[src/rtl/reg_bus_arbiter_if.sv]
// Purpose: bundles every request, response and slave-side signal of the two-master register-bus arbiter.
// Latency: wiring only, no logic.
// Backpressure: masters see busy/drop, and the slave is never stalled by this interface.
// Modports:
//   slave  - the arbiter's view. It serves both requesting masters and drives the shared slave bus.
//   master - the environment's view. It drives the requests and the slave read response.
interface reg_bus_arbiter_if #(
  parameter int AW = 16,
  parameter int DW = 32
) ();
  // master 0 (UART command master)
  logic          m0_wr_en;
  logic          m0_rd_en;
  logic [3:0]    m0_be;
  logic [AW-1:0] m0_addr;
  logic [DW-1:0] m0_wdata;
  logic          m0_busy;
  logic          m0_drop;
  logic          m0_rd_rdy;
  logic [DW-1:0] m0_rdata;
  // master 1 (auxiliary master)
  logic          m1_wr_en;
  logic          m1_rd_en;
  logic [3:0]    m1_be;
  logic [AW-1:0] m1_addr;
  logic [DW-1:0] m1_wdata;
  logic          m1_busy;
  logic          m1_drop;
  logic          m1_rd_rdy;
  logic [DW-1:0] m1_rdata;
  // shared slave (register file)
  logic          s_wr_en;
  logic          s_rd_en;
  logic [3:0]    s_be;
  logic [AW-1:0] s_addr;
  logic [DW-1:0] s_wdata;
  logic          s_rd_rdy;
  logic [DW-1:0] s_rdata;
  logic          rd_timeout;

  modport slave (
    input  m0_wr_en, m0_rd_en, m0_be, m0_addr, m0_wdata,
    output m0_busy, m0_drop, m0_rd_rdy, m0_rdata,
    input  m1_wr_en, m1_rd_en, m1_be, m1_addr, m1_wdata,
    output m1_busy, m1_drop, m1_rd_rdy, m1_rdata,
    output s_wr_en, s_rd_en, s_be, s_addr, s_wdata,
    input  s_rd_rdy, s_rdata,
    output rd_timeout
  );

  modport master (
    output m0_wr_en, m0_rd_en, m0_be, m0_addr, m0_wdata,
    input  m0_busy, m0_drop, m0_rd_rdy, m0_rdata,
    output m1_wr_en, m1_rd_en, m1_be, m1_addr, m1_wdata,
    input  m1_busy, m1_drop, m1_rd_rdy, m1_rdata,
    input  s_wr_en, s_rd_en, s_be, s_addr, s_wdata,
    output s_rd_rdy, s_rdata,
    input  rd_timeout
  );
endinterface

[src/rtl/reg_bus_arbiter.sv]
// Purpose: round-robin arbiter that lets two masters, each with a one-deep request slot, share one register slave.
// Latency: a request pulse in cycle t gives busy in t+1 and the slave strobe in t+2. Read data returns one cycle after s_rd_rdy.
// Backpressure: none toward the slave. A request arriving while its slot is full is ignored and drop pulses.
// Ports: clk, rstb (synchronous, active-low), bus (reg_bus_arbiter_if.slave).
//   The interface carries m0_*/m1_* requests and responses, the s_* slave bus and the rd_timeout pulse.
module reg_bus_arbiter #(
  parameter int            AW           = 16,
  parameter int            DW           = 32,
  parameter int            RD_TIMEOUT   = 255,
  parameter logic [DW-1:0] TIMEOUT_DATA = 32'hDEAD_BEEF
) (
  input logic              clk,
  input logic              rstb,
  reg_bus_arbiter_if.slave bus
);

  localparam int CW = $clog2(RD_TIMEOUT + 1);

  typedef enum logic [1:0] {IDLE, WR, RD, RWAIT} state_t;

  state_t state, state_nxt;

  // Per-port request inputs gathered into arrays so both slots share one capture loop.
  logic [1:0]    req_wr;
  logic [1:0]    req_rd;
  logic [3:0]    req_be    [2];
  logic [AW-1:0] req_addr  [2];
  logic [DW-1:0] req_wdata [2];

  logic [1:0]    pending;
  logic [1:0]    slot_wr;
  logic [3:0]    slot_be    [2];
  logic [AW-1:0] slot_addr  [2];
  logic [DW-1:0] slot_wdata [2];

  logic          last_grant;
  logic          cur;          // port owning the transaction in flight
  logic          grant_vld;
  logic          grant_idx;
  logic          wr_strobe;
  logic          rd_strobe;
  logic          rd_done;
  logic          rd_expired;
  logic [CW-1:0] cnt;
  logic          timeout_hit;

  logic [1:0]    drop;
  logic [1:0]    rd_rdy;
  logic [DW-1:0] rdata [2];
  logic          timeout_pulse;
  logic [3:0]    s_be;
  logic [AW-1:0] s_addr;
  logic [DW-1:0] s_wdata;

  assign req_wr       = {bus.m1_wr_en, bus.m0_wr_en};
  assign req_rd       = {bus.m1_rd_en, bus.m0_rd_en};
  assign req_be[0]    = bus.m0_be;
  assign req_be[1]    = bus.m1_be;
  assign req_addr[0]  = bus.m0_addr;
  assign req_addr[1]  = bus.m1_addr;
  assign req_wdata[0] = bus.m0_wdata;
  assign req_wdata[1] = bus.m1_wdata;

  // The counter is 0 in the RD cycle, so the RD_TIMEOUT-th read cycle holds RD_TIMEOUT-1.
  assign timeout_hit = (cnt == CW'(RD_TIMEOUT - 1));

  always_ff @(posedge clk) begin
    if (!rstb) state <= IDLE;
    else       state <= state_nxt;
  end

  always_comb begin
    state_nxt  = state;
    grant_vld  = 1'b0;
    grant_idx  = last_grant;
    wr_strobe  = 1'b0;
    rd_strobe  = 1'b0;
    rd_done    = 1'b0;
    rd_expired = 1'b0;
    case (state)
      IDLE: begin
        if (pending != 2'b00) begin
          grant_vld = 1'b1;
          // On a tie, grant the port that did not win last time.
          if (pending == 2'b11) grant_idx = ~last_grant;
          else                  grant_idx = pending[1];
          state_nxt = slot_wr[grant_idx] ? WR : RD;
        end
      end
      WR: begin
        wr_strobe = 1'b1;
        state_nxt = IDLE;
      end
      RD, RWAIT: begin
        rd_strobe = (state == RD);
        // Real data takes priority over a timeout that lands in the same cycle.
        if (bus.s_rd_rdy) begin
          rd_done   = 1'b1;
          state_nxt = IDLE;
        end else if (timeout_hit) begin
          rd_done    = 1'b1;
          rd_expired = 1'b1;
          state_nxt  = IDLE;
        end else begin
          state_nxt = RWAIT;
        end
      end
      default: state_nxt = IDLE;
    endcase
  end

  always_ff @(posedge clk) begin
    if (!rstb) begin
      pending       <= '0;
      slot_wr       <= '0;
      last_grant    <= 1'b1;
      cur           <= 1'b0;
      cnt           <= '0;
      drop          <= '0;
      rd_rdy        <= '0;
      timeout_pulse <= 1'b0;
      s_be          <= '0;
      s_addr        <= '0;
      s_wdata       <= '0;
      for (int i = 0; i < 2; i++) begin
        slot_be[i]    <= '0;
        slot_addr[i]  <= '0;
        slot_wdata[i] <= '0;
        rdata[i]      <= '0;
      end
    end else begin
      drop          <= '0;
      rd_rdy        <= '0;
      timeout_pulse <= 1'b0;

      for (int i = 0; i < 2; i++) begin
        if (req_wr[i] | req_rd[i]) begin
          if (pending[i]) begin
            drop[i] <= 1'b1;
          end else begin
            // When both strobes arrive together, the write wins and the read is reported as dropped.
            pending[i]    <= 1'b1;
            slot_wr[i]    <= req_wr[i];
            slot_be[i]    <= req_be[i];
            slot_addr[i]  <= req_addr[i];
            slot_wdata[i] <= req_wdata[i];
            drop[i]       <= req_wr[i] & req_rd[i];
          end
        end
      end

      if (grant_vld) begin
        cur        <= grant_idx;
        last_grant <= grant_idx;
        s_be       <= slot_be[grant_idx];
        s_addr     <= slot_addr[grant_idx];
        s_wdata    <= slot_wdata[grant_idx];
      end

      if (wr_strobe) pending[cur] <= 1'b0;

      if (rd_done) begin
        pending[cur]  <= 1'b0;
        rd_rdy[cur]   <= 1'b1;
        rdata[cur]    <= rd_expired ? TIMEOUT_DATA : bus.s_rdata;
        timeout_pulse <= rd_expired;
      end

      if (state == RD || state == RWAIT) cnt <= cnt + CW'(1);
      else                               cnt <= '0;
    end
  end

  assign bus.m0_busy    = pending[0];
  assign bus.m1_busy    = pending[1];
  assign bus.m0_drop    = drop[0];
  assign bus.m1_drop    = drop[1];
  assign bus.m0_rd_rdy  = rd_rdy[0];
  assign bus.m1_rd_rdy  = rd_rdy[1];
  assign bus.m0_rdata   = rdata[0];
  assign bus.m1_rdata   = rdata[1];
  assign bus.s_wr_en    = wr_strobe;
  assign bus.s_rd_en    = rd_strobe;
  assign bus.s_be       = s_be;
  assign bus.s_addr     = s_addr;
  assign bus.s_wdata    = s_wdata;
  assign bus.rd_timeout = timeout_pulse;

endmodule

[src/flat_wrapper.sv]
// flat-port wrapper written by rule: the top's interface ports become plain ports
module reg_bus_arbiter_flat 
#(
  parameter int            AW           = 16,
  parameter int            DW           = 32,
  parameter int            RD_TIMEOUT   = 255,
  parameter logic [DW-1:0] TIMEOUT_DATA = 32'hDEAD_BEEF
)
  (clk, rstb, bus_m0_wr_en, bus_m0_rd_en, bus_m0_be, bus_m0_addr, bus_m0_wdata, bus_m0_busy, bus_m0_drop, bus_m0_rd_rdy, bus_m0_rdata, bus_m1_wr_en, bus_m1_rd_en, bus_m1_be, bus_m1_addr, bus_m1_wdata, bus_m1_busy, bus_m1_drop, bus_m1_rd_rdy, bus_m1_rdata, bus_s_wr_en, bus_s_rd_en, bus_s_be, bus_s_addr, bus_s_wdata, bus_s_rd_rdy, bus_s_rdata, bus_rd_timeout);
  reg_bus_arbiter_if #(.AW(AW), .DW(DW)) bus_i ();
  input logic clk;
  input logic rstb;
  input wire logic [$bits(bus_i.m0_wr_en)-1:0] bus_m0_wr_en;
  input wire logic [$bits(bus_i.m0_rd_en)-1:0] bus_m0_rd_en;
  input wire logic [$bits(bus_i.m0_be)-1:0] bus_m0_be;
  input wire logic [$bits(bus_i.m0_addr)-1:0] bus_m0_addr;
  input wire logic [$bits(bus_i.m0_wdata)-1:0] bus_m0_wdata;
  output wire logic [$bits(bus_i.m0_busy)-1:0] bus_m0_busy;
  output wire logic [$bits(bus_i.m0_drop)-1:0] bus_m0_drop;
  output wire logic [$bits(bus_i.m0_rd_rdy)-1:0] bus_m0_rd_rdy;
  output wire logic [$bits(bus_i.m0_rdata)-1:0] bus_m0_rdata;
  input wire logic [$bits(bus_i.m1_wr_en)-1:0] bus_m1_wr_en;
  input wire logic [$bits(bus_i.m1_rd_en)-1:0] bus_m1_rd_en;
  input wire logic [$bits(bus_i.m1_be)-1:0] bus_m1_be;
  input wire logic [$bits(bus_i.m1_addr)-1:0] bus_m1_addr;
  input wire logic [$bits(bus_i.m1_wdata)-1:0] bus_m1_wdata;
  output wire logic [$bits(bus_i.m1_busy)-1:0] bus_m1_busy;
  output wire logic [$bits(bus_i.m1_drop)-1:0] bus_m1_drop;
  output wire logic [$bits(bus_i.m1_rd_rdy)-1:0] bus_m1_rd_rdy;
  output wire logic [$bits(bus_i.m1_rdata)-1:0] bus_m1_rdata;
  output wire logic [$bits(bus_i.s_wr_en)-1:0] bus_s_wr_en;
  output wire logic [$bits(bus_i.s_rd_en)-1:0] bus_s_rd_en;
  output wire logic [$bits(bus_i.s_be)-1:0] bus_s_be;
  output wire logic [$bits(bus_i.s_addr)-1:0] bus_s_addr;
  output wire logic [$bits(bus_i.s_wdata)-1:0] bus_s_wdata;
  input wire logic [$bits(bus_i.s_rd_rdy)-1:0] bus_s_rd_rdy;
  input wire logic [$bits(bus_i.s_rdata)-1:0] bus_s_rdata;
  output wire logic [$bits(bus_i.rd_timeout)-1:0] bus_rd_timeout;
  assign bus_i.m0_wr_en = bus_m0_wr_en;
  assign bus_i.m0_rd_en = bus_m0_rd_en;
  assign bus_i.m0_be = bus_m0_be;
  assign bus_i.m0_addr = bus_m0_addr;
  assign bus_i.m0_wdata = bus_m0_wdata;
  assign bus_m0_busy = bus_i.m0_busy;
  assign bus_m0_drop = bus_i.m0_drop;
  assign bus_m0_rd_rdy = bus_i.m0_rd_rdy;
  assign bus_m0_rdata = bus_i.m0_rdata;
  assign bus_i.m1_wr_en = bus_m1_wr_en;
  assign bus_i.m1_rd_en = bus_m1_rd_en;
  assign bus_i.m1_be = bus_m1_be;
  assign bus_i.m1_addr = bus_m1_addr;
  assign bus_i.m1_wdata = bus_m1_wdata;
  assign bus_m1_busy = bus_i.m1_busy;
  assign bus_m1_drop = bus_i.m1_drop;
  assign bus_m1_rd_rdy = bus_i.m1_rd_rdy;
  assign bus_m1_rdata = bus_i.m1_rdata;
  assign bus_s_wr_en = bus_i.s_wr_en;
  assign bus_s_rd_en = bus_i.s_rd_en;
  assign bus_s_be = bus_i.s_be;
  assign bus_s_addr = bus_i.s_addr;
  assign bus_s_wdata = bus_i.s_wdata;
  assign bus_i.s_rd_rdy = bus_s_rd_rdy;
  assign bus_i.s_rdata = bus_s_rdata;
  assign bus_rd_timeout = bus_i.rd_timeout;
  reg_bus_arbiter #(.AW(AW), .DW(DW), .RD_TIMEOUT(RD_TIMEOUT), .TIMEOUT_DATA(TIMEOUT_DATA)) u_core (.clk(clk), .rstb(rstb), .bus(bus_i));
endmodule
[config.mk]
export PLATFORM = ihp-sg13g2
export DESIGN_NAME = reg_bus_arbiter_flat
export DESIGN_NICKNAME = d
export VERILOG_FILES = /design/src/rtl/reg_bus_arbiter_if.sv /design/src/rtl/reg_bus_arbiter.sv /design/src/flat_wrapper.sv
export SDC_FILE = /design/constraint.sdc
export NUM_CORES = 1
export LEC_CHECK = 0
export BUFFER_PORTS_ARGS = -buffer_cell sg13g2_buf_2
export CORE_MARGIN = 20
export CORE_UTILIZATION = 50
export DETAILED_ROUTE_END_ITERATION = 7
export GPL_ROUTABILITY_DRIVEN = 0
export PLACE_DENSITY = 0.82
export SYNTH_ARGS = -nofsm -noshare
export SYNTH_HDL_FRONTEND = slang
export SYNTH_SLANG_ARGS = --single-unit
[constraint.sdc]
create_clock -name clk -period 1.5 [get_ports clk]
set_input_delay 0 -clock clk [delete_from_list [all_inputs] [get_ports clk]]
set_output_delay 0 -clock clk [all_outputs]
set_load 0.1 [all_outputs]
[ihp-sg13g2_excerpts/config.mk]
# From ihp-sg13g2/config.mk (excerpt)
# A value set with ?= is a default, which the design's own settings replace.
export DONT_USE_CELLS += \
sg13g2_lgcp_1 \
sg13g2_sighold \
sg13g2_slgcp_1 \
sg13g2_dfrbp_2
export CORE_MARGIN ?= 17.5
export PLACE_DENSITY ?= 0.65
export MIN_ROUTING_LAYER    ?= Metal2
export MAX_ROUTING_LAYER    ?= Metal5
[ihp-sg13g2_excerpts/tech.lef]
# From ihp-sg13g2/lef/sg13g2_tech.lef (excerpt)
LAYER Metal1
  TYPE ROUTING ;
  DIRECTION HORIZONTAL ;
  PITCH 0.42 ;
  WIDTH 0.16 ;
END Metal1
LAYER Metal2
  TYPE ROUTING ;
  DIRECTION VERTICAL ;
  PITCH 0.48 ;
  WIDTH 0.20 ;
END Metal2
LAYER Metal3
  TYPE ROUTING ;
  DIRECTION HORIZONTAL ;
  PITCH 0.42 ;
  WIDTH 0.20 ;
END Metal3
LAYER Metal4
  TYPE ROUTING ;
  DIRECTION VERTICAL ;
  PITCH 0.48 ;
  WIDTH 0.20 ;
END Metal4
LAYER Metal5
  TYPE ROUTING ;
  DIRECTION HORIZONTAL ;
  PITCH 0.42 ;
  WIDTH 0.20 ;
END Metal5
# From ihp-sg13g2/lef/sg13g2_stdcell.lef (excerpt)
SITE CoreSite
  CLASS CORE ;
  SIZE 0.48 BY 3.78 ;
END CoreSite
[ihp-sg13g2_excerpts/setRC.tcl]
# From ihp-sg13g2/setRC.tcl (excerpt)
# Resistance in kohm and capacitance in pF, per um of wire. Final timing uses extracted values instead.
set_layer_rc -layer Metal2 -resistance 2.53519E-03 -capacitance 1.69121E-04
set_layer_rc -layer Metal3 -resistance 1.54329E-03 -capacitance 1.82832E-04
set_layer_rc -layer Metal4 -resistance 6.31424E-04 -capacitance 1.66454E-04
set_layer_rc -layer Metal5 -resistance 6.84051E-04 -capacitance 8.57431E-05
set_wire_rc -signal -resistance 2.07259E-03 -capacitance 1.73072E-04
set_wire_rc -clock -resistance 2.48603E-03 -capacitance 1.44812E-04
[ihp-sg13g2_excerpts/cells.lib]
/* Excerpt of the cell library that the flow read, with its values unchanged. Cells: for some kinds
   of gate, the type with the most total area after synthesis (run 1). It also covers part of the
   worst setup path after synthesis (run 1). Delay tables are given for some arcs of that path.
   Other cells, attributes and tables are omitted. */
/* ihp-sg13g2/lib/sg13g2_stdcell_typ_1p20V_25C.lib */
library (sg13g2_stdcell_typ_1p20V_25C) {
  delay_model : table_lookup;
  capacitive_load_unit (1,pf);
  leakage_power_unit : "1pW";
  time_unit : "1ns";
  voltage_unit : "1V";
  nom_temperature : 25;
  nom_voltage : 1.2;
  operating_conditions (sg13g2_stdcell_typ_1p20V_25C) {
    process : 1;
    temperature : 25;
    voltage : 1.2;
  }
  lu_table_template (TIMING_DELAY_7x7ds1) {
    variable_1 : input_net_transition;
    variable_2 : total_output_net_capacitance;
  }
  cell (sg13g2_a22oi_1) {
    area : 10.8486;
    cell_leakage_power : 138.865;
    pin (Y) {
      direction : "output";
      function : "!((A1*A2)+(B1*B2))";
    }
    pin (A1) {
      direction : "input";
      capacitance : 0.00310361;
      rise_capacitance : 0.00308057;
      fall_capacitance : 0.00312665;
    }
    pin (A2) {
      direction : "input";
      capacitance : 0.00309569;
      rise_capacitance : 0.00314706;
      fall_capacitance : 0.00304433;
    }
    pin (B1) {
      direction : "input";
      capacitance : 0.00303787;
      rise_capacitance : 0.00317505;
      fall_capacitance : 0.0029007;
    }
    pin (B2) {
      direction : "input";
      capacitance : 0.00301539;
      rise_capacitance : 0.00307879;
      fall_capacitance : 0.002952;
    }
  }
  cell (sg13g2_buf_2) {
    area : 9.072;
    pin (X) {
      direction : "output";
      function : "A";
      timing () {
        related_pin : "A";
        timing_sense : positive_unate;
        timing_type : combinational;
        cell_rise (TIMING_DELAY_7x7ds1) {
          index_1 ("0.0186, 0.0966, 0.174, 0.3294, 0.6408, 1.263, 2.5074");
          index_2 ("0.001, 0.0468, 0.078, 0.1296, 0.216, 0.36, 0.6");
          values ( \
            "0.0560683, 0.126202, 0.169967, 0.241918, 0.362315, 0.562233, 0.895548", \
            "0.0935084, 0.164723, 0.20844, 0.280341, 0.400506, 0.601202, 0.934418", \
            "0.117733, 0.190429, 0.234213, 0.306203, 0.42641, 0.626761, 0.960431", \
            "0.152792, 0.229717, 0.272788, 0.344359, 0.46425, 0.664215, 0.997503", \
            "0.200937, 0.287749, 0.330368, 0.401223, 0.520785, 0.719891, 1.05289", \
            "0.26609, 0.368462, 0.411913, 0.48229, 0.601108, 0.800279, 1.13212", \
            "0.354724, 0.48041, 0.528316, 0.600564, 0.719995, 0.917843, 1.24889" \
          );
        }
      }
    }
    pin (A) {
      direction : "input";
      capacitance : 0.00261926;
      rise_capacitance : 0.002663;
      fall_capacitance : 0.00257552;
    }
  }
  cell (sg13g2_dfrbpq_1) {
    area : 48.9888;
    cell_leakage_power : 510.516;
    pin (Q) {
      direction : "output";
      function : "IQ";
    }
    pin (CLK) {
      direction : "input";
      capacitance : 0.00276968;
      rise_capacitance : 0.00296935;
      fall_capacitance : 0.00253673;
    }
    pin (D) {
      direction : "input";
      capacitance : 0.00141962;
      rise_capacitance : 0.00140953;
      fall_capacitance : 0.00142972;
    }
    pin (RESET_B) {
      direction : "input";
      capacitance : 0.00508666;
      rise_capacitance : 0.00509659;
      fall_capacitance : 0.00507838;
    }
    ff (IQ,IQN) {
      clear : "RESET_B'";
      clocked_on : "CLK";
      next_state : "D";
    }
  }
  cell (sg13g2_inv_1) {
    area : 5.4432;
    cell_leakage_power : 63.0032;
    pin (Y) {
      direction : "output";
      function : "!(A)";
    }
    pin (A) {
      direction : "input";
      capacitance : 0.00286745;
      rise_capacitance : 0.0029192;
      fall_capacitance : 0.00281571;
    }
  }
  cell (sg13g2_nor2b_1) {
    area : 9.072;
    pin (Y) {
      direction : "output";
      function : "!(A+!B_N)";
      timing () {
        related_pin : "B_N";
        timing_sense : positive_unate;
        timing_type : combinational;
        cell_rise (TIMING_DELAY_7x7ds1) {
          index_1 ("0.0186, 0.0966, 0.174, 0.3294, 0.6408, 1.263, 2.5074");
          index_2 ("0.001, 0.0234, 0.039, 0.0648, 0.108, 0.18, 0.3");
          values ( \
            "0.0718906, 0.203199, 0.292994, 0.441362, 0.689935, 1.10338, 1.79305", \
            "0.105429, 0.236985, 0.327056, 0.475574, 0.724119, 1.13847, 1.82787", \
            "0.126989, 0.258726, 0.348764, 0.49739, 0.746092, 1.15988, 1.85035", \
            "0.15766, 0.290193, 0.380441, 0.529099, 0.777586, 1.19165, 1.88131", \
            "0.199678, 0.335331, 0.425212, 0.574097, 0.822785, 1.23694, 1.92687", \
            "0.257633, 0.399417, 0.489182, 0.638048, 0.887326, 1.3009, 1.99071", \
            "0.33249, 0.488753, 0.578974, 0.728364, 0.977157, 1.39116, 2.08124" \
          );
        }
      }
    }
    pin (A) {
      direction : "input";
      capacitance : 0.00292348;
      rise_capacitance : 0.00299738;
      fall_capacitance : 0.00284958;
    }
    pin (B_N) {
      direction : "input";
      capacitance : 0.00226593;
      rise_capacitance : 0.00229613;
      fall_capacitance : 0.00223574;
    }
  }
}
**Yosys cells after proc, flatten, opt, wreduce, memory -nomap -nowiden**

Memories as Yosys holds them, arrays and structs flattened. A register that Yosys moved wholly into a read port is not among the register bits.
Index checks and enable logic that the tools add are counted.

- Add/subtract/negate cells: 1
- Magnitude comparators: 3
- Eq/ne operators: 6
- Muxes and demuxes: 54
- Bitwise operators: 16
- Reduce and logical (&&, ||, !) cells: 15

Operators with widths:

| operator | count |
|---|---|
| $mux 32 | 4 |
| $mux 1 | 37 |
| $mux 16 | 2 |
| $reduce_or 32->1 | 1 |
| $mux 2 | 7 |
| $reduce_and 2->1 | 6 |
| $add 8x1->8 const B | 1 |
| $eq 8x8->1 const B | 1 |
| $mux 4 | 2 |
| $or 1x1->1 | 8 |
| $eq 2x2->1 const B | 3 |
| $pmux 2 s3 | 1 |
| $and 2x2->2 | 2 |
| $lt 1x2->1 const B | 2 |
| $logic_not 1->1 | 3 |
| $not 1->1 | 3 |
| $and 1x1->1 | 2 |
| $eq 2x1->1 const B | 1 |
| $logic_not 2->1 | 1 |
| $ne 2x1->1 const B | 1 |
| $not 2->2 | 1 |
| $reduce_bool 2->1 | 1 |
| $reduce_or 2->1 | 1 |
| $demux 1 s1 | 1 |
| 3 further kinds | 3 |

- Flip-flop bits (word level): 21
- Memory bits (writable): 168
- Output and inout port bits: 125
- Word-level logic and storage cells: 110
- Memories kept: 4

Memory list:

| name | words | width | read ports | clocked after Yosys merged registers in | write ports | RTL line | text |
|---|---|---|---|---|---|---|---|
| u_core.rdata | 2 | 32 | 2 | 0 | 2 | reg_bus_arbiter.sv:49 | `logic [DW-1:0] rdata [2];` |
| u_core.slot_wdata | 2 | 32 | 1 | 1 | 2 | reg_bus_arbiter.sv:34 | `logic [DW-1:0] slot_wdata [2];` |
| u_core.slot_addr | 2 | 16 | 1 | 1 | 2 | reg_bus_arbiter.sv:33 | `logic [AW-1:0] slot_addr [2];` |
| u_core.slot_be | 2 | 4 | 1 | 1 | 2 | reg_bus_arbiter.sv:32 | `logic [3:0] slot_be [2];` |

**Logic depth before layout (Yosys ltp)**

Gate-level depths: netlist (run 1).

- Depth in word-level cells: 10
- Mapped depth: 8
- Gate-level depth less buffers: 4

**Worst setup path before layout (run 1)**

OpenSTA, ideal clock, no wires.

- Kind: register to register
- From: reg u_core.pending[1]
- To: reg u_core.s_addr[13] (netlist: u_core.bus.s_addr[13]) (read register of u_core.slot_addr)
- Setup time: 120 ps
- Arrival time: 1234 ps
- Required time: 1380 ps
- Slack: 146 ps
- Stages on the path, launching flop included: 8
- Cell sequence: dfrbpq_1 > buf_8 > nor2b_1 > buf_4 > buf_2 > a21oi_1 > a221oi_1 > a21o_1

- Longest elaborated chain between the ends: 6
- Elaborated cells on any way between the ends: 9

RTL lines:

| element | RTL line | text |
|---|---|---|
| from (decl) | reg_bus_arbiter.sv:30 | `logic [1:0] pending;` |
| from (signal assigned) | reg_bus_arbiter.sv:114 | `pending <= '0;` |
| from (signal, indexed assignment) | reg_bus_arbiter.sv:142 | `pending[i] <= 1'b1;` |
| from (signal, indexed assignment) | reg_bus_arbiter.sv:160 | `if (wr_strobe) pending[cur] <= 1'b0;` |
| $eq 2x2->1 | reg_bus_arbiter.sv:85 | `if (pending == 2'b11) grant_idx = ~last_grant;` |
| $mux 1 | reg_bus_arbiter.sv:85 |  |
| $mux 1 | reg_bus_arbiter.sv:82 | `if (pending != 2'b00) begin` |
| $mux 1 | reg_bus_arbiter.sv:80 | `case (state)` |
| $mux 1 | reg_bus_arbiter.sv:82 |  |
| $mux 1 | reg_bus_arbiter.sv:80 |  |
| to (decl) | reg_bus_arbiter.sv:52 | `logic [AW-1:0] s_addr;` |

Parallel ways exist; a longest one is shown, timed or not. The select of a mux whose other input is x is not followed.
A chain may end at the register's enable or synchronous reset.

**Worst setup path after layout (run 1)**

- From: reg u_core.state[0]
- To: reg u_core.s_wdata[26] (netlist: u_core.bus.s_wdata[26]) (read register of u_core.slot_wdata)

- Longest elaborated chain between the ends: 2
- Elaborated cells on any way between the ends: 3

RTL lines:

| element | RTL line | text |
|---|---|---|
| from (decl) | reg_bus_arbiter.sv:21 | `state_t state, state_nxt;` |
| from (signal assigned) | reg_bus_arbiter.sv:69 | `else state <= state_nxt;` |
| $logic_not 2->1 (*) | reg_bus_arbiter.sv:80 |  |
| $mux 1 | reg_bus_arbiter.sv:80 |  |
| to (decl) | reg_bus_arbiter.sv:53 | `logic [DW-1:0] s_wdata;` |

Mark *: on every way between the ends. The rest lies on a longest branch, timed or not.

**The excerpt's cells in the synthesized netlist (run 1)**

Cells by type:

| cell | count | area of all instances (sq um) |
|---|---|---|
| dfrbpq_1 | 241 | 11806.3 |
| a22oi_1 | 106 | 1150.0 |
| inv_1 | 211 | 1148.5 |
| buf_2 | 43 | 390.1 |
| nor2b_1 | 5 | 45.4 |
| other types (26) | 482 | 5410.5 |
| total | 1088 | 19950.8 |

**Slew, load and delay along the worst setup path after synthesis (run 1)**

OpenSTA, ideal clock, no wires.

- Kind: register to register
- Launch clock arrival: 0.0000 ns

Arcs:

| cell | arc | transitions | slew at the input (ns) | fanout | output load (pF) | cell delay (ns) |
|---|---|---|---|---|---|---|
| dfrbpq_1 | CLK->Q | rise->rise | 0.0000 | 2 | 0.1087 | 0.4492 |
| buf_8 | A->X | rise->rise | 0.4451 | 7 | 0.0202 | 0.1807 |
| nor2b_1 | B_N->Y | rise->rise | 0.0426 | 1 | 0.0039 | 0.0990 |
| buf_4 | A->X | rise->rise | 0.0555 | 8 | 0.0226 | 0.1083 |
| buf_2 | A->X | rise->rise | 0.0410 | 10 | 0.0310 | 0.1129 |
| a21oi_1 | A2->Y | rise->fall | 0.0737 | 1 | 0.0029 | 0.0727 |
| a221oi_1 | B1->Y | fall->rise | 0.0474 | 1 | 0.0027 | 0.1206 |
| a21o_1 | B1->X | rise->rise | 0.1037 | 1 | 0.0014 | 0.0901 |

- Arrival time: 1.2335 ns
- Required time: 1.3797 ns
- Slack: 0.1462 ns

==> flow_metrics.py, run 1 <==
metrics = {
    "critical_path": {
        "cp-start-kind": "flop",
        "cp_max_fo": 8,
        "cp_slowest_cell": "buf_1",
        "slowest_delay_ns": 0.24,
        "crit-reg2reg-launch": "u_core.state[0]$_SDFFE_PN0P_",
        "end_kind": "flop",
        "crit_chain": "nor2_2 > buf_1 > buf_1 > a21oi_1 > a221oi_1 > a21o_1",
        "path_common_cell": "buf_1",
        "crit_arrival_ns": 1.53,
        "cp_num_buf_inv": 2,
        "crit_type": "flop to flop",
        "r2r_end": "u_core.bus.s_wdata[26]$_SDFFE_PN0P_",
        "required_ns": 1.67,
        "worst-r2r-setup-slack_ns": 0.13,
        "path_delay_family": "buffers and inverters",
        "reg2regPathDepth": 6,
    },
    "floorplan": {
        "die-area_um2": 57500,
        "boundaryPins": 268,
        "row_count": 52,
        "start_util": 0.510,
        "fp.coreArea_um2": 39200,
        "die_h_um": 240,
        "taps": 0,
        "die_width_um": 240,
    },
    "drt": {
        "wire_per_inst_um": 28.5,
        "routed_wl_um": 51200,
        "vias": 10300,
        "vias_per_cell": 5.71,
        "remaining_drc_errors": 0,
        "ant_nets": 0,
        "drt_iter0_drc": 871,
        "firstDrtPassIters": 5,
    },
    "timing": {
        "finalCriticalPeriod_ns": 1.37,
        "setup-tns-final_ns": 0,
        "drv_fanout": 0,
        "fmax_ghz": 0.731,
        "slew_headroom": 0.832,
        "rsz0062_at_grt": "no",
        "worst_pin_slew_ns": 0.422,
        "post-route-period-util": 0.912,
        "fin_ws_ns": 0.132,
        "setup_violations": 0,
        "drv_slew": 0,
        "final_hold_viol_count": 0,
        "clock_skew_ns": 0.00912,
    },
    "pwr": {
        "power_leakage_nw": 960,
        "vdd_drop_max_mv": 8.31,
        "pwr_density_cell_nw_per_um2": 725,
    },
    "yosys": {
        "ys_top_cells_by_area": "dfrbpq_1, a22oi_1, inv_1",
        "yosys.area.top_type": "dfrbpq_1",
        "syn_area_per_cell_um2": 18.3,
        "syn_area_um2": 20000,
        "synth_top_area_share": 0.592,
        "yosysUniqueCellTypes": 31,
        "ys_seq_elements": 241,
        "synthCells": 1088,
        "yosys_warnings": 1,
        "ys_seq_area_frac": 0.592,
    },
    "outcome": {
        "status": "finished clean",
    },
    "cells_and_area": {
        "area_delta_synth_final_pct": 38.5,
        "n_antenna_cell": 0,
        "drive_gt1_frac": 0.204,
        "instances_no_fill": 1798,
        "nets": 1940,
        "stdcell_area_um2": 27600,
    },
    "clock_tree": {
        "cts_buffer_depth": 3,
        "cts_tree": "done",
        "clkLatencyLatePin_ns": 0.29,
        "clkTransAtPathRegs_ns": 0.03,
        "post-cts-setup-buffer-count": 0,
        "clockRootBuffer": "buf_8",
        "cts.htree.levels": 3,
        "cts.sinks": 241,
        "cts_made_buffers": 40,
    },
    "grt": {
        "grt_max_degree": 9,
        "gr-total-overflow": 0,
        "grt_pass1_vias": 10200,
        "grt_use_total": 0.114,
        "grt_first_pass_wirelength_um": 76300,
        "antenna_found_initial": 0,
    },
    "placed_design": {
        "dp_cells": 1631,
        "post_dp_cell_area_um2": 23900,
        "preCtsSetupSlack_ns": 0.153,
        "dp_hpwl_um": 35400,
        "numPortBuffers": 267,
    },
    "min_path": {
        "min_to": "u_core.rdata[0][13]$_SDFFCE_PN0P_",
        "hold_start": "bus_s_rdata[13]",
        "whs_path_depth": 4,
        "holdCritPathClass": "input port to flop",
    },
    "job": {
        "cap_violations": 0,
    },
}
[synthesized netlist by cell type]
cell type / n
a221oi_1: 52
buf_4: 15
xor2_1: 2
nand2b_1: 27
inv_2: 1
nor2_1: 45
dfrbpq_1: 241
a21oi_2: 31
buf_2: 43
a22oi_1: 106
nand3_1: 5
inv_1: 211
nor3_1: 5
buf_16: 7
or3_1: 1
xnor2_1: 5
and2_1: 2
o21ai_1: 71
nor3_2: 2
nand3b_1: 1
or2_1: 5
a21o_1: 53
buf_8: 10
nor2_2: 1
a21oi_1: 97
nand4_1: 1
tiehi: 1
and3_1: 2
buf_1: 22
nand2_1: 18
nor2b_1: 5
[power breakdown]
group          switching (W)  internal [W]  total (W)
clock network        0.00190       0.00363    0.00553
logic                0.00323       0.00116    0.00439
registers           0.000339       0.00978     0.0101
[cells in the final DEF (no fill, tap or decap), types with 2 or more instances in the layout]
master,n
a221oi_1,52
buf_8,14
nor2_1,45
dfrbpq_1,241
nor3_2,2
buf_16,33
o21ai_1,71
a22oi_1,106
nand2_1,18
a21o_1,53
inv_1,212
or2_1,5
buf_4,3
and3_1,2
tiehi,241
a21oi_2,31
and2_1,2
buf_2,282
a21oi_1,97
nor3_1,5
xor2_1,2
dlygate4sd3_1,124
nand3_1,5
nand2b_1,27
xnor2_1,5
buf_1,110
nor2b_1,5
[state kept, by name (all words and copies together) (netlist names), 4 cells and up]
register	flops
u_core.bus.s_wdata	32
u_core.bus.s_addr	16
u_core.slot_wdata	64
u_core.cnt	8
u_core.slot_addr	32
u_core.bus.s_be	4
u_core.slot_be	8
u_core.rdata	64
[logic make-up (layout without fill, tap and decap cells)]
| group | Yosys count | count (layout) | synth area share |
|---|---|---|---|
| AOI/OAI and AO/OA | 410 | 410 | 0.228 |
| xor gates and xnor gates | 7 | 7 | 0.00509 |
| DFF | 241 | 241 | 0.592 |
| and+or+nand+nor | 120 | 120 | 0.0505 |
| buffers and inverters | 309 | 779 | 0.124 |
| other | 1 | 241 | 0.000364 |
[tightest hold or removal path, cell delays in order]
cell	delay [ns]
buf_2	0.05
nand2b_1	0.08
o21ai_1	0.07
a21oi_2	0.04
[stage by stage]
step	power, W	util	hold slack [ns]
after floorplan	0.0134	-	0.107
final	0.0200	0.706	0.0169
after global placement	0.0142	0.610	0.176
after CTS	0.0200	0.706	0.000342
after global routing	0.0206	0.706	0.000114
after detailed placement	0.0143	0.610	0.178
[routing by layer]
layer | up-vias | global-route usage | wire length, um
Metal1 | 5061 | - | -
Metal3 | 470 | 0.171 | 21800
Metal4 | 2 | 0.00528 | 3070
Metal2 | 4725 | 0.296 | 26300
Metal5 | - | 0 | 2
[final cells by class]
cell class / count / area (um^2)
Timing Repair Buffer: 524 / 5540
Clock inverter: 1 / 5.44
Clock buffer: 42 / 1710
Inverter: 212 / 1160
Multi-Input combinational cell: 537 / 5660
Tie cell: 241 / 1750
Fill cell: 1612 / 11500
Sequential cell: 241 / 11800
[how the worst max path moves through the flow]
stage                                      start                                  end  cells past startpoint
global route        u_core.pending[1]$_SDFF_PN0_  u_core.bus.s_wdata[10]$_SDFFE_PN0P_                      6
floorplan           u_core.pending[1]$_SDFF_PN0_   u_core.bus.s_addr[13]$_SDFFE_PN0P_                      7
detailed placement  u_core.pending[1]$_SDFF_PN0_  u_core.bus.s_wdata[28]$_SDFFE_PN0P_                      6
global placement    u_core.pending[1]$_SDFF_PN0_  u_core.bus.s_wdata[30]$_SDFFE_PN0P_                      6
finish              u_core.state[0]$_SDFFE_PN0P_  u_core.bus.s_wdata[26]$_SDFFE_PN0P_                      6
CTS                 u_core.pending[1]$_SDFF_PN0_  u_core.bus.s_wdata[28]$_SDFFE_PN0P_                      6
[what timing repair did]
action / 4_1_cts / 5_1_grt
gates resized for setup: 0 / 1
endpoints found under the hold margin: 129 / 0
hold buffers: 124 / 0
endpoints found under the setup margin: 0 / 1
Power figures use the tool's default switching activity.
==> run 2: changes to the inputs <==
Clock period 1.5 ns to 1.58 ns, I/O delays scaled along.
==> flow_metrics.py, run 2 (synthesis gave the netlist of run 1 again) <==
metrics = {
    "grt": {
        "gr-total-overflow": 0,
        "grt_util_metal2": 0.294,
        "grt_use_total": 0.114,
        "grt_pass1_vias": 10400,
        "grt_first_pass_wirelength_um": 76100,
        "grt_busiest_layer": "Metal2",
        "use_metal4": 0.00769,
        "grt_use_metal3": 0.168,
        "grt_max_degree": 9,
        "antenna_found_initial": 0,
    },
    "clock_tree": {
        "cts.htree.levels": 3,
        "cts_resized": 0,
        "clkLatencyLatePin_ns": 0.29,
        "cts_made_buffers": 40,
        "clockRootBuffer": "buf_8",
        "cts_buffer_depth": 3,
        "cts_tree": "done",
        "clkTransAtPathRegs_ns": 0.03,
        "post-cts-setup-buffer-count": 0,
        "cts.sinks": 241,
        "cts_hold_buf": 125,
    },
    "drt": {
        "wire_per_inst_um": 28.2,
        "ant_nets": 0,
        "drt_iter0_drc": 845,
        "dr_wl_metal4_um": 3060,
        "wl_metal2_um": 26200,
        "vias": 10100,
        "vias_per_cell": 5.65,
        "remaining_drc_errors": 0,
        "route.metal3.wl_um": 21400,
        "firstDrtPassIters": 5,
        "routed_wl_um": 50600,
    },
    "timing": {
        "fin_ws_ns": 0.161,
        "setup_violations": 0,
        "clock_skew_ns": 0.0107,
        "fmax_ghz": 0.705,
        "drv_fanout": 0,
        "final_hold_viol_count": 0,
        "finalCriticalPeriod_ns": 1.42,
        "holdWs_ns": 0.0238,
        "slew_headroom": 0.872,
        "post-route-period-util": 0.898,
        "setup-tns-final_ns": 0,
        "drv_slew": 0,
        "worst_pin_slew_ns": 0.321,
        "rsz0062_at_grt": "no",
    },
    "critical_path": {
        "required_ns": 1.74,
        "cp-start-kind": "flop",
        "end_kind": "flop",
        "cp_max_fo": 8,
        "crit_type": "flop to flop",
        "startpoint": "u_core.pending[1]$_SDFF_PN0_",
        "critPathCapture": "u_core.bus.s_wdata[6]$_SDFFE_PN0P_",
        "worst-r2r-setup-slack_ns": 0.16,
        "r2r_end": "u_core.bus.s_wdata[6]$_SDFFE_PN0P_",
        "crit-reg2reg-launch": "u_core.pending[1]$_SDFF_PN0_",
        "reg2regPathDepth": 7,
        "crit_arrival_ns": 1.58,
    },
    "floorplan": {
        "boundaryPins": 268,
        "die_h_um": 240,
        "die-area_um2": 57500,
        "taps": 0,
        "start_util": 0.510,
        "die_width_um": 240,
        "row_count": 52,
        "fp.coreArea_um2": 39200,
    },
    "pwr": {
        "vdd_drop_max_mv": 14.8,
        "power_leakage_nw": 956,
        "pwr_density_cell_nw_per_um2": 688,
    },
    "placed_design": {
        "preCtsSetupSlack_ns": 0.197,
        "numPortBuffers": 267,
        "dp_cells": 1628,
        "dp_hpwl_um": 35600,
    },
    "cells_and_area": {
        "reg.largest.list": "u_core.rdata x64, u_core.slot_wdata x64",
        "n_antenna_cell": 0,
        "layout_commonest_cell": "buf_2",
        "area_delta_synth_final_pct": 38.5,
        "drive_gt1_frac": 0.210,
        "layout.cells.most_common_list": "buf_2, dfrbpq_1, tiehi",
        "instances_no_fill": 1796,
        "nets": 1938,
    },
    "job": {
        "cap_violations": 0,
    },
    "min_path": {
        "holdCritPathClass": "input port to flop",
    },
    "outcome": {
        "status": "finished clean",
    },
}
run 2: cell count changes in the layout (fill, tap and decap cells not counted), sizes merged:
cell / delta
dlygate4sd3: +1
buf: -3
run 2: power breakdown:
| part | total (W) | switching, W | internal (W) |
|---|---|---|---|
| Sequential | 0.00962 | 0.000329 | 0.00929 |
| Clock | 0.00522 | 0.00177 | 0.00345 |
| Combinational | 0.00418 | 0.00305 | 0.00113 |
run 2: per-stage QoR:
stage | total power (W) | utilization | area (um^2)
2_1_floorplan | 0.0128 | - | 21700
3_3_place_gp | 0.0135 | 0.610 | 23900
3_5_place_dp | 0.0136 | 0.610 | 23900
4_1_cts | 0.0190 | 0.706 | 27600
5_1_grt | 0.0196 | 0.706 | 27600
6_report | 0.0190 | 0.706 | 27600
run 2: critical path, cell delays in order (launching register included):
cell      delay [ns]
dfrbpq_1        0.26
inv_1           0.13
nor3_2          0.22
buf_8           0.14
buf_2           0.10
buf_1           0.18
a221oi_1        0.13
a21o_1          0.13
run 2: layout make-up:
| type | count | area, um^2 |
|---|---|---|
| clock buffer | 42 | 1710 |
| clock inverter | 1 | 5.44 |
| fill | 1631 | 11500 |
| inverter | 212 | 1160 |
| multi-input combinational | 537 | 5660 |
| sequential | 241 | 11800 |
| tie | 241 | 1750 |
| timing repair buffer | 522 | 5560 |
run 2: how the worst min path moves through the flow:
stage | from | end | slack [ns] | cells after the start
floorplan | bus_m0_rd_en | u_core.drop[0]$_SDFF_PN0_ | 0.11 | 2
global placement | bus_m1_wdata[23] | u_core.slot_wdata[1][23]$_SDFFCE_PN0P_ | 0.18 | 3
detailed placement | bus_m1_wdata[6] | u_core.slot_wdata[1][6]$_SDFFCE_PN0P_ | 0.18 | 3
CTS | bus_s_rdata[13] | u_core.rdata[1][13]$_SDFFCE_PN0P_ | 0.0002 | 4
global route | bus_s_rdata[25] | u_core.rdata[0][25]$_SDFFCE_PN0P_ | 0.006 | 4
finish | bus_s_rdata[25] | u_core.rdata[0][25]$_SDFFCE_PN0P_ | 0.02 | 4
run 2: layer usage:
layer | part of all wire | vias to the layer above
Metal2 | 0.52 | 4669
Metal4 | 0.060 | 2
Metal3 | 0.42 | 418
Metal1 | - | 5050
Metal5 | 0.000020 | -
==> run 3: changes to the inputs <==
Settings changed: HOLD_SLACK_MARGIN set to 0.03, SLEW_MARGIN set to 20.
==> flow_metrics.py, run 3 (synthesis gave the netlist of run 1 again) <==
metrics = {
    "clock_tree": {
        "cts.htree.levels": 3,
        "cts.sinks": 241,
        "cts_buffer_depth": 3,
        "cts_made_buffers": 40,
        "clockRootBuffer": "buf_8",
        "post-cts-setup-buffer-count": 0,
        "cts_tree": "done",
        "clkLatencyLatePin_ns": 0.29,
        "clkTransAtPathRegs_ns": 0.03,
    },
    "timing": {
        "drv_fanout": 0,
        "setup-tns-final_ns": 0,
        "clock_skew_ns": 0.0125,
        "rsz0062_at_grt": "no",
        "setup_violations": 0,
        "final_hold_viol_count": 0,
        "slew_headroom": 0.872,
        "fmax_ghz": 0.703,
        "worst_pin_slew_ns": 0.321,
        "drv_slew": 0,
        "finalCriticalPeriod_ns": 1.42,
        "post-route-period-util": 0.900,
    },
    "grt": {
        "grt_first_pass_wirelength_um": 78800,
        "grt_max_degree": 9,
        "grt_pass1_vias": 10500,
        "gr-total-overflow": 0,
        "grt_use_total": 0.118,
        "antenna_found_initial": 0,
    },
    "floorplan": {
        "taps": 0,
        "die-area_um2": 57500,
        "fp.coreArea_um2": 39200,
        "row_count": 52,
        "die_width_um": 240,
        "start_util": 0.510,
        "boundaryPins": 268,
        "die_h_um": 240,
    },
    "cells_and_area": {
        "layout.cells.most_common_list": "buf_2, dfrbpq_1, tiehi",
        "n_antenna_cell": 0,
        "reg.largest.list": "u_core.rdata x64, u_core.slot_wdata x64",
        "multi_input_area_um2": 5660,
        "nets": 1955,
        "fillCellCount": 1585,
        "layout_commonest_cell": "buf_2",
        "drive_gt1_frac": 0.208,
        "area_delta_synth_final_pct": 39.9,
        "register_area_um2": 11800,
    },
    "pwr": {
        "power_leakage_nw": 949,
        "vdd_drop_max_mv": 14.9,
        "pwr_density_cell_nw_per_um2": 683,
        "p_total_w": 0.0191,
    },
    "critical_path": {
        "critPathCapture": "u_core.bus.s_wdata[6]$_SDFFE_PN0P_",
        "path_delay_family": "buffers and inverters",
        "slowest_delay_ns": 0.26,
        "cp_slowest_cell": "dfrbpq_1",
        "r2r_end": "u_core.bus.s_wdata[6]$_SDFFE_PN0P_",
        "cp-start-kind": "flop",
        "cp.depth": 7,
        "crit_chain": "inv_1 > nor3_2 > buf_8 > buf_2 > buf_1 > a221oi_1 > a21o_1",
        "crit_type": "flop to flop",
        "worst-r2r-setup-slack_ns": 0.16,
        "cp_max_fo": 8,
        "required_ns": 1.74,
        "startpoint": "u_core.pending[1]$_SDFF_PN0_",
        "end_kind": "flop",
        "cp_num_buf_inv": 4,
        "reg2regPathDepth": 7,
        "crit_arrival_ns": 1.59,
        "crit-reg2reg-launch": "u_core.pending[1]$_SDFF_PN0_",
    },
    "drt": {
        "vias": 10400,
        "drt_iter0_drc": 748,
        "remaining_drc_errors": 0,
        "firstDrtPassIters": 8,
        "wire_per_inst_um": 28.9,
        "vias_per_cell": 5.75,
        "ant_nets": 0,
        "routed_wl_um": 52500,
    },
    "placed_design": {
        "dp_hpwl_um": 35600,
        "numPortBuffers": 267,
    },
    "job": {
        "cap_violations": 0,
    },
    "min_path": {
        "holdCritPathClass": "input port to flop",
    },
    "outcome": {
        "status": "finished clean",
    },
}
==> run 3: changes by cell type in the layout (fill, tap and decap cells not counted), sizes merged <==
cell / change
dlygate4sd3: +17
==> run 3: worst register-to-register path: cells and delay by family (launching register included) <==
family / cells / stage delay, ns
flops: 1 / 0.26
buf+inv: 4 / 0.55
compound gates: 2 / 0.25
simple gates: 1 / 0.23
==> run 3: timing repair <==
| action | CTS | global route |
|---|---|---|
| hold buffers | 142 | 0 |
| resized for setup | 0 | 0 |
| endpoints found under the hold margin | 168 | 0 |
==> run 3: per-stage QoR <==
stage	utilization	cells	area (um^2)	hold slack [ns]	worst slack (ns)
floorplan	-	1328	21700	0.107	0.226
global placement	0.610	1627	23900	0.175	0.275
detailed placement	0.610	1628	23900	0.178	0.197
CTS	0.713	1813	27900	0.0327	0.169
global route	0.713	1813	27900	0.0410	0.0244
finish	0.713	1813	27900	0.0493	0.158
==> run 3: metal layers <==
metal	up-vias	routed length, um	track usage
Metal3	483	21700	0.171
Metal5	-	13	0
Metal2	4849	27500	0.310
Metal4	2	3300	0.00791
Metal1	5083	-	-
==> run 3: worst min path at each step <==
stage               cells after the start        startpoint  slack, ns                                     end
global route                            5   bus_s_rdata[20]       0.04       u_core.rdata[0][20]$_SDFFCE_PN0P_
finish                                  5   bus_s_rdata[20]       0.05       u_core.rdata[0][20]$_SDFFCE_PN0P_
global placement                        3  bus_m1_wdata[23]       0.18  u_core.slot_wdata[1][23]$_SDFFCE_PN0P_
floorplan                               2      bus_m0_rd_en       0.11               u_core.drop[0]$_SDFF_PN0_
detailed placement                      3   bus_m1_wdata[6]       0.18   u_core.slot_wdata[1][6]$_SDFFCE_PN0P_
CTS                                     5   bus_s_rdata[20]       0.03       u_core.rdata[0][20]$_SDFFCE_PN0P_
==> run 3: report_power, final <==
group | internal [W] | total (W) | switching (W)
Sequential | 0.00929 | 0.00962 | 0.000331
Combinational | 0.00115 | 0.00423 | 0.00307
Clock | 0.00345 | 0.00524 | 0.00179
==> run 3: cell type report <==
class,count,area share
Clock inverter,1,0.000195
Inverter,212,0.0414
Clock buffer,42,0.0612
Sequential cell,241,0.423
Multi-Input combinational cell,537,0.203
Timing Repair Buffer,539,0.209
Tie cell,241,0.0626
